**src/rtl/jfpjc_pkg.sv**
```systemverilog
// rtl/jfpjc_pkg.sv - shared constants, state encoding and helpers for the jfpjc frame sequencer
package jfpjc_pkg;

    localparam int HEADER_LEN_DEF = 328;
    localparam int QT_OFFSET_DEF  = 25;
    localparam int QT_ENTRIES     = 64;

    localparam logic [7:0] JPEG_EOI_HI = 8'hFF;
    localparam logic [7:0] JPEG_EOI_LO = 8'hD9;

    typedef logic [2:0] seq_state_t;

    localparam seq_state_t ST_IDLE   = 3'd0;
    localparam seq_state_t ST_HEADER = 3'd1;
    localparam seq_state_t ST_SCAN   = 3'd2;
    localparam seq_state_t ST_DRAIN  = 3'd3;
    localparam seq_state_t ST_EOI0   = 3'd4;
    localparam seq_state_t ST_EOI1   = 3'd5;

    // True when addr falls in [base, base+len)
    function automatic logic in_window(input logic [8:0] addr, input int base, input int len);
        return (int'(addr) >= base) && (int'(addr) < base + len);
    endfunction

endpackage

```
**src/rtl/jfpjc_byte_fifo.sv**
```systemverilog
// rtl/jfpjc_byte_fifo.sv - byte FIFO with empty flag, drop-on-full and registered read port
module jfpjc_byte_fifo #(
    parameter int DEPTH = 16
) (
    input  logic       clock,
    input  logic       nreset,
    input  logic       i_wr_en,
    input  logic [7:0] i_wr_data,
    input  logic       i_rd_en,
    output logic [7:0] o_rd_data,
    output logic       o_rd_valid,
    output logic       o_empty,
    output logic       o_overflow
);

    localparam int AW = $clog2(DEPTH);

    logic [7:0]  r_mem [DEPTH];
    logic [AW:0] r_wptr;
    logic [AW:0] r_rptr;
    logic [7:0]  r_rd_data;
    logic        r_rd_valid;

    logic w_empty;
    logic w_full;
    logic w_pop;
    logic w_push;

    assign w_empty = (r_wptr == r_rptr);
    assign w_full  = (r_wptr[AW] != r_rptr[AW]) && (r_wptr[AW-1:0] == r_rptr[AW-1:0]);
    assign w_pop   = i_rd_en && !w_empty;
    // A pop in the same cycle frees a slot, so a write on a full FIFO still lands
    assign w_push  = i_wr_en && (!w_full || w_pop);

    assign o_empty    = w_empty;
    assign o_overflow = i_wr_en && w_full && !w_pop;
    assign o_rd_data  = r_rd_data;
    assign o_rd_valid = r_rd_valid;

    // Storage array, kept free of reset so it maps onto RAM
    always_ff @(posedge clock) begin
        if (w_push) begin
            r_mem[r_wptr[AW-1:0]] <= i_wr_data;
        end
    end

    // Read/write pointers with wrap bit for full/empty distinction
    always_ff @(posedge clock or negedge nreset) begin
        if (!nreset) begin
            r_wptr <= '0;
            r_rptr <= '0;
        end else begin
            if (w_push) r_wptr <= r_wptr + 1'b1;
            if (w_pop)  r_rptr <= r_rptr + 1'b1;
        end
    end

    // Registered read port: data and its strobe arrive the cycle after the pop
    always_ff @(posedge clock or negedge nreset) begin
        if (!nreset) begin
            r_rd_data  <= 8'h00;
            r_rd_valid <= 1'b0;
        end else begin
            r_rd_valid <= w_pop;
            if (w_pop) r_rd_data <= r_mem[r_rptr[AW-1:0]];
        end
    end

endmodule

```
**src/rtl/jfpjc_frame_sequencer.sv**
```systemverilog
// rtl/jfpjc_frame_sequencer.sv - wraps compressor bytes into JPEG frames: header, scan data, EOI
module jfpjc_frame_sequencer
    import jfpjc_pkg::*;
#(
    parameter int HEADER_LEN   = HEADER_LEN_DEF,
    parameter int QT_OFFSET    = QT_OFFSET_DEF,
    parameter int FIFO_DEPTH   = 16,
    parameter int QUIET_CYCLES = 64
) (
    input  logic       clock,
    input  logic       nreset,
    input  logic       enable,
    input  logic       hm01b0_vsync,
    input  logic       in_valid,
    input  logic [7:0] in_data,
    input  logic       cfg_we,
    input  logic [8:0] cfg_addr,
    input  logic [7:0] cfg_data,
    output logic       cfg_busy,
    output logic       qt_we,
    output logic [5:0] qt_addr,
    output logic [7:0] qt_data,
    output logic       out_valid,
    output logic [7:0] out_data,
    output logic       out_sof,
    output logic       out_eof,
    output logic       overflow
);

    localparam int         QW      = $clog2(QUIET_CYCLES + 1);
    localparam logic [5:0] QT_BASE = 6'(QT_OFFSET);

    logic            r_vs_meta;
    logic            r_vs_sync;
    logic            r_vs_prev;
    seq_state_t      r_state;
    logic [8:0]      r_cnt;
    logic            r_pending;
    logic            r_en_lat;
    logic [QW-1:0]   r_quiet;
    logic [7:0]      r_hdr_mem [HEADER_LEN];
    logic [7:0]      r_hdr_q;
    logic            r_hdr_v;
    logic            r_hdr_sof;
    logic            r_eoi_v;
    logic            r_eoi_last;
    logic [7:0]      r_eoi_q;
    logic            r_qt_we;
    logic [5:0]      r_qt_addr;
    logic [7:0]      r_qt_data;
    logic            r_overflow;

    logic            w_vs_rise;
    logic            w_cfg_ok;
    logic            w_qt_hit;
    logic            w_hdr_last;
    logic            w_fifo_wr;
    logic            w_fifo_rd;
    logic            w_fifo_empty;
    logic            w_fifo_ovf;
    logic [7:0]      w_fifo_data;
    logic            w_fifo_valid;

    assign w_vs_rise  = r_vs_sync && !r_vs_prev;
    assign w_cfg_ok   = cfg_we && (r_state == ST_IDLE) && (cfg_addr < 9'(HEADER_LEN));
    assign w_qt_hit   = w_cfg_ok && in_window(cfg_addr, QT_OFFSET, QT_ENTRIES);
    assign w_hdr_last = (r_cnt == 9'(HEADER_LEN - 1));
    // Bytes arriving while idle belong to no frame and are discarded outright
    assign w_fifo_wr  = in_valid && (r_state != ST_IDLE);
    assign w_fifo_rd  = (r_state == ST_SCAN) || (r_state == ST_DRAIN);

    jfpjc_byte_fifo #(
        .DEPTH (FIFO_DEPTH)
    ) u_fifo (
        .clock      (clock),
        .nreset     (nreset),
        .i_wr_en    (w_fifo_wr),
        .i_wr_data  (in_data),
        .i_rd_en    (w_fifo_rd),
        .o_rd_data  (w_fifo_data),
        .o_rd_valid (w_fifo_valid),
        .o_empty    (w_fifo_empty),
        .o_overflow (w_fifo_ovf)
    );

    // Two-flop vsync synchronizer plus edge-detect history
    always_ff @(posedge clock or negedge nreset) begin
        if (!nreset) begin
            r_vs_meta <= 1'b0;
            r_vs_sync <= 1'b0;
            r_vs_prev <= 1'b0;
        end else begin
            r_vs_meta <= hm01b0_vsync;
            r_vs_sync <= r_vs_meta;
            r_vs_prev <= r_vs_sync;
        end
    end

    // Frame state machine: header walk, scan forwarding, quiet-time drain, EOI
    always_ff @(posedge clock or negedge nreset) begin
        if (!nreset) begin
            r_state   <= ST_IDLE;
            r_cnt     <= 9'd0;
            r_pending <= 1'b0;
            r_en_lat  <= 1'b0;
            r_quiet   <= '0;
        end else begin
            case (r_state)
                ST_IDLE: begin
                    if (w_vs_rise && enable) begin
                        r_state   <= ST_HEADER;
                        r_cnt     <= 9'd0;
                        r_pending <= 1'b0;
                    end
                end
                ST_HEADER: begin
                    // A frame edge during the header closes the frame as soon as the header ends
                    if (w_vs_rise) begin
                        r_pending <= 1'b1;
                        r_en_lat  <= enable;
                    end
                    if (w_hdr_last) begin
                        r_cnt     <= 9'd0;
                        r_quiet   <= '0;
                        r_pending <= 1'b0;
                        r_state   <= (r_pending || w_vs_rise) ? ST_DRAIN : ST_SCAN;
                    end else begin
                        r_cnt <= r_cnt + 9'd1;
                    end
                end
                ST_SCAN: begin
                    if (w_vs_rise) begin
                        r_state  <= ST_DRAIN;
                        r_en_lat <= enable;
                        r_quiet  <= '0;
                    end
                end
                ST_DRAIN: begin
                    // The compressor flushes its tail late, so wait for a run of silence
                    if (r_quiet == QW'(QUIET_CYCLES)) begin
                        r_state <= ST_EOI0;
                    end else if (in_valid || !w_fifo_empty) begin
                        r_quiet <= '0;
                    end else begin
                        r_quiet <= r_quiet + 1'b1;
                    end
                end
                ST_EOI0: begin
                    r_state <= ST_EOI1;
                end
                ST_EOI1: begin
                    if (r_en_lat) begin
                        r_state <= ST_HEADER;
                        r_cnt   <= 9'd0;
                    end else begin
                        r_state <= ST_IDLE;
                    end
                    r_pending <= 1'b0;
                end
                default: begin
                    r_state <= ST_IDLE;
                end
            endcase
        end
    end

    // Header memory write port, open only while idle
    always_ff @(posedge clock) begin
        if (w_cfg_ok) begin
            r_hdr_mem[cfg_addr] <= cfg_data;
        end
    end

    // Header memory synchronous read; contents survive reset
    always_ff @(posedge clock) begin
        r_hdr_q <= r_hdr_mem[r_cnt];
    end

    // Strobes qualifying the header and EOI byte sources
    always_ff @(posedge clock or negedge nreset) begin
        if (!nreset) begin
            r_hdr_v    <= 1'b0;
            r_hdr_sof  <= 1'b0;
            r_eoi_v    <= 1'b0;
            r_eoi_last <= 1'b0;
            r_eoi_q    <= 8'h00;
        end else begin
            r_hdr_v    <= (r_state == ST_HEADER);
            r_hdr_sof  <= (r_state == ST_HEADER) && (r_cnt == 9'd0);
            r_eoi_v    <= (r_state == ST_EOI0) || (r_state == ST_EOI1);
            r_eoi_last <= (r_state == ST_EOI1);
            r_eoi_q    <= (r_state == ST_EOI1) ? JPEG_EOI_LO : JPEG_EOI_HI;
        end
    end

    // Mirror quant-table header writes into the compressor's table, one cycle later
    always_ff @(posedge clock or negedge nreset) begin
        if (!nreset) begin
            r_qt_we   <= 1'b0;
            r_qt_addr <= 6'd0;
            r_qt_data <= 8'h00;
        end else begin
            r_qt_we <= w_qt_hit;
            if (w_qt_hit) begin
                r_qt_addr <= cfg_addr[5:0] - QT_BASE;
                r_qt_data <= cfg_data;
            end
        end
    end

    // Sticky overflow flag
    always_ff @(posedge clock or negedge nreset) begin
        if (!nreset) begin
            r_overflow <= 1'b0;
        end else if (w_fifo_ovf) begin
            r_overflow <= 1'b1;
        end
    end

    // Sources never overlap in time, so a priority select merges them
    assign out_valid = r_hdr_v || w_fifo_valid || r_eoi_v;
    assign out_data  = r_hdr_v      ? r_hdr_q     :
                       w_fifo_valid ? w_fifo_data :
                       r_eoi_v      ? r_eoi_q     : 8'h00;
    assign out_sof   = r_hdr_sof;
    assign out_eof   = r_eoi_last;
    assign cfg_busy  = (r_state != ST_IDLE);
    assign qt_we     = r_qt_we;
    assign qt_addr   = r_qt_addr;
    assign qt_data   = r_qt_data;
    assign overflow  = r_overflow;

endmodule
```
**config.mk**
```make
export PLATFORM = ihp-sg13g2
export DESIGN_NAME = jfpjc_frame_sequencer
export DESIGN_NICKNAME = d
export VERILOG_FILES = /design/src/rtl/jfpjc_pkg.sv /design/src/rtl/jfpjc_byte_fifo.sv /design/src/rtl/jfpjc_frame_sequencer.sv
export SDC_FILE = /design/constraint.sdc
export NUM_CORES = 2
export LEC_CHECK = 0
export BUFFER_PORTS_ARGS = -buffer_cell sg13g2_buf_2
export CORE_ASPECT_RATIO = 0.75
export CORE_UTILIZATION = 35
export DETAILED_ROUTE_END_ITERATION = 12
export GPL_ROUTABILITY_DRIVEN = 0
export GPL_TIMING_DRIVEN = 0
export PLACE_DENSITY_LB_ADDON = 0.12
export SLEW_MARGIN = 30
export SYNTH_ARGS = -nofsm -noshare
export SYNTH_HDL_FRONTEND = slang
export SYNTH_HIERARCHICAL = 1
export SYNTH_SLANG_ARGS = --single-unit
```
**constraint.sdc**
```tcl
create_clock -name clock -period 3.8 [get_ports clock]
set_clock_uncertainty 0.15 [all_clocks]
set_input_delay 0.76 -clock clock [delete_from_list [all_inputs] [get_ports clock]]
set_output_delay 0.76 -clock clock [all_outputs]
set_load 0.02 [all_outputs]
```
==> run metrics <==
mux cell area share after synthesis=32.5%; routed wl Metal3=476000 um; Seq/Total Area, Yosys=57.6%; pins over their fanout limit=7; Avg Inst Size Synth=roughly 27 sq um; synth warn=4; Synth Register Bits=2825; DRT Wirelength=924000 um; Switch Pwr=23700 uW; Avg Vias per Cell=roughly 6.9; fin nets=~13000; Worst Setup Path Type=reg -> reg; grt total ovfl=0; antenna-violating nets left=0; Clk pwr share=29.3%; Sw Ratio=between 20 and 30%; antenna violations before repair=53; Max clock buf depth=4; Finished Core Util=between 40% and 50%; crit path max fanout=8; First-pass DRT Iterations=5; initial DRC count=7796; Min Clock Period, post-route=3.93 ns; die width=992 um; CP Capture Type=flop; via count=87200; WL/cell=72.7 um; IO buf count=33; clock latency on the worst-skew pair=0.50 ns; total clock sinks=2825; post-synthesis cell type count=40; chip height=753 um; pwr dens=323 nW/um^2; Starting Density=35.2%; row count=189; num tapcells=0; pin count of the biggest net entering global routing=9; Post-Synthesis Cells=8803; Pint=between 60000 and 70000 uW; Area growth syn-to-layout=20.3%; number of buffers created by CTS=between 400 and 500; failing checks=max-fanout violations, negative setup slack; top sig layer=Metal5; worst slew pin tran=between 1 and 1.5 ns; Slew headroom=between 50% and 60%; CP required=slightly below 4 ns; first-pass GRT wire length=1150000 um; Metal4 WL=48600 um; Die Area=747000 sq um; Final WS setup=-0.133 ns; CORE AREA=683000 sq um; IO Count=59; Worst EP arrival=4.12 ns; Leak=26.6 uW; vias in the first global route=88800; simple-gate share of the synthesized area=under 10%; Final setup viols=3; Worst VDD drop=8.77 mV; layout cell share with drive strength beyond 1=11.4%; total track usage=about 15%; Setup crit start kind=flop; Main synth FF type=dfrbpq_1; Max Slew Vio Count=0; max-cap viol count=0; Metal2 WL=369000 um; CTS Root Cell=buf_16; Final Hold Violating Endpoints=0; # H-tree levels=6; fmax=0.254 GHz; most common cell after layout, fill and taps aside=mux2_1; DRC=0; part of the cycle the worst path needs=103%; sequential share of power=between 40% and 50%; Fin Setup TNS=-0.206 ns; CTS tree=built; xor/xnor cell area share of the yosys netlist=0.121%; post-DP HPWL=739000 um; combinational share of power=between 20% and 30%; largest family of logic cells by synthesized area=multiplexers; Compound-Gate Fraction of Synth Area=a little under 2%; most frequent cells in the layout=mux2_1 (2862), dfrbpq_1 (2823), tiehi (2761), buf_1 (878), mux4_1 (685); Cell Area, Synth=between 200000 and 250000 sq um; clock transition at the registers of the reported paths=about 0.030 ns; run status=complete, but fails checks; RSZ-0062 raised after global routing=true; worst hold-check path type=reg -> reg
state kept, by name, summed over array words and instances (netlist names), 2 cells and up:
signal and cells:
r_eoi_q 2, u_fifo/o_rd_data 8, r_hdr_q 8, r_cnt 9, u_fifo/r_mem 128, r_hdr_mem 2624, qt_data 8, u_fifo/r_wptr 5
r_quiet 7, u_fifo/r_rptr 5, r_state 3, qt_addr 6
cells in the mapped netlist, types with 13 or more instances:
library cell     n  area (sq um)
nand2b_1        96           871
a22oi_1        204          2210
mux4_1         685         26100
nand2_1         92           668
nand3_1         77           699
o21ai_1         87           789
a221oi_1        39           566
buf_1          471          3420
xnor2_1         13           189
nor3_1          27           245
dfrbpq_1      2825        138000
nor2_2          62           675
a21oi_1        104           943
nor2b_1         38           345
nor2_1         327          2370
mux2_1        2868         52000
nand4_1         30           327
inv_1           22           120
and2_1          34           308
buf_4          208          3020
buf_8           87          2050
buf_2          323          2930
stage by stage:
| step | worst slack [ns] | area [sq um] | instances | total power, uW | hold slack, ns |
|---|---|---|---|---|---|
| 2_1_floorplan | 1.67 | 260000 | 11600 | 54000 | 0.0336 |
| 5_1_grt | -0.0145 | 289000 | 12700 | 94500 | 0.0455 |
| 3_3_place_gp | -0.822 | 261000 | 11600 | 63200 | 0.0340 |
| 6_report | -0.133 | 289000 | 12700 | 93300 | 0.0415 |
| 4_1_cts | 0.000596 | 288000 | 12700 | 92600 | 0.0432 |
| 3_5_place_dp | -2.90 | 266000 | 12200 | 65900 | 0.0356 |
worst max-delay path: stages (launching register included):
cell and delay (ns):
dfrbpq_1 0.17, buf_2 0.11, buf_4 0.11, buf_8 0.11, inv_4 0.07, buf_8 0.12, buf_16 0.11, mux2_2 0.22
a221oi_1 0.56, nand4_1 0.94, nand3_1 0.32, nand3_1 0.44, mux2_2 0.32
power by group through the flow:
stage / sequential, uW / clock, uW / combinational (uW)
after floorplan: 42900 / 0 / 11200
after global placement: 43000 / 0 / 20200
after detailed placement: 43000 / 0 / 22900
after CTS: 42700 / 27100 / 22800
after global routing: 42800 / 28100 / 23600
final: 42700 / 27400 / 23200
final cells by class:
cell class | instances | area, sq um
sequential | 2825 | 138000
multi-input combinational | 4859 | 90500
fill | 38700 | 394000
timing repair buffer | 662 | 6930
tie | 2761 | 20000
buffer | 1088 | 12200
clock buffer | 458 | 20800
inverter | 24 | 140
antenna | 38 | 207
clock inverter | 1 | 5.44
per-layer routing:
metal	global-route usage, %	vias up
Metal5	1.73	-
Metal4	1.63	487
Metal3	29.1	3536
Metal2	28.6	43000
Metal1	-	40100
repair_timing:
| action | CTS | global route |
|---|---|---|
| resized for setup | 400 | 59 |
| hold buffers | 1 | 0 |
| pin swaps | 24 | 21 |
| hold endpoints to repair | 1 | 0 |
| setup buffers | 5 | 21 |
| endpoints found under the setup margin | 13 | 8 |
worst paths after layout:
check / from / depth (start not counted) / endpoint / slack, ns
min reg2reg: r_vs_meta / 0 / r_vs_sync / 0.04
min: r_vs_meta / 0 / r_vs_sync / 0.04
max: r_cnt[2] / 12 / r_hdr_q[7] / -0.13
max reg2reg: r_cnt[2] / 12 / r_hdr_q[7] / -0.13
min in group asynchronous: nreset / 2 / qt_data[1] / 0.69
max in group asynchronous: nreset / 5 / overflow / 1.89
kinds of logic after synthesis:
kind of cell    count (synthesis)
other cells                     2
compound gates                443
simple gates                  843
flops                        2825
xor+xnor                       20
buf+inv                      1117
mux                          3553
(Power assumes the default switching activity.)
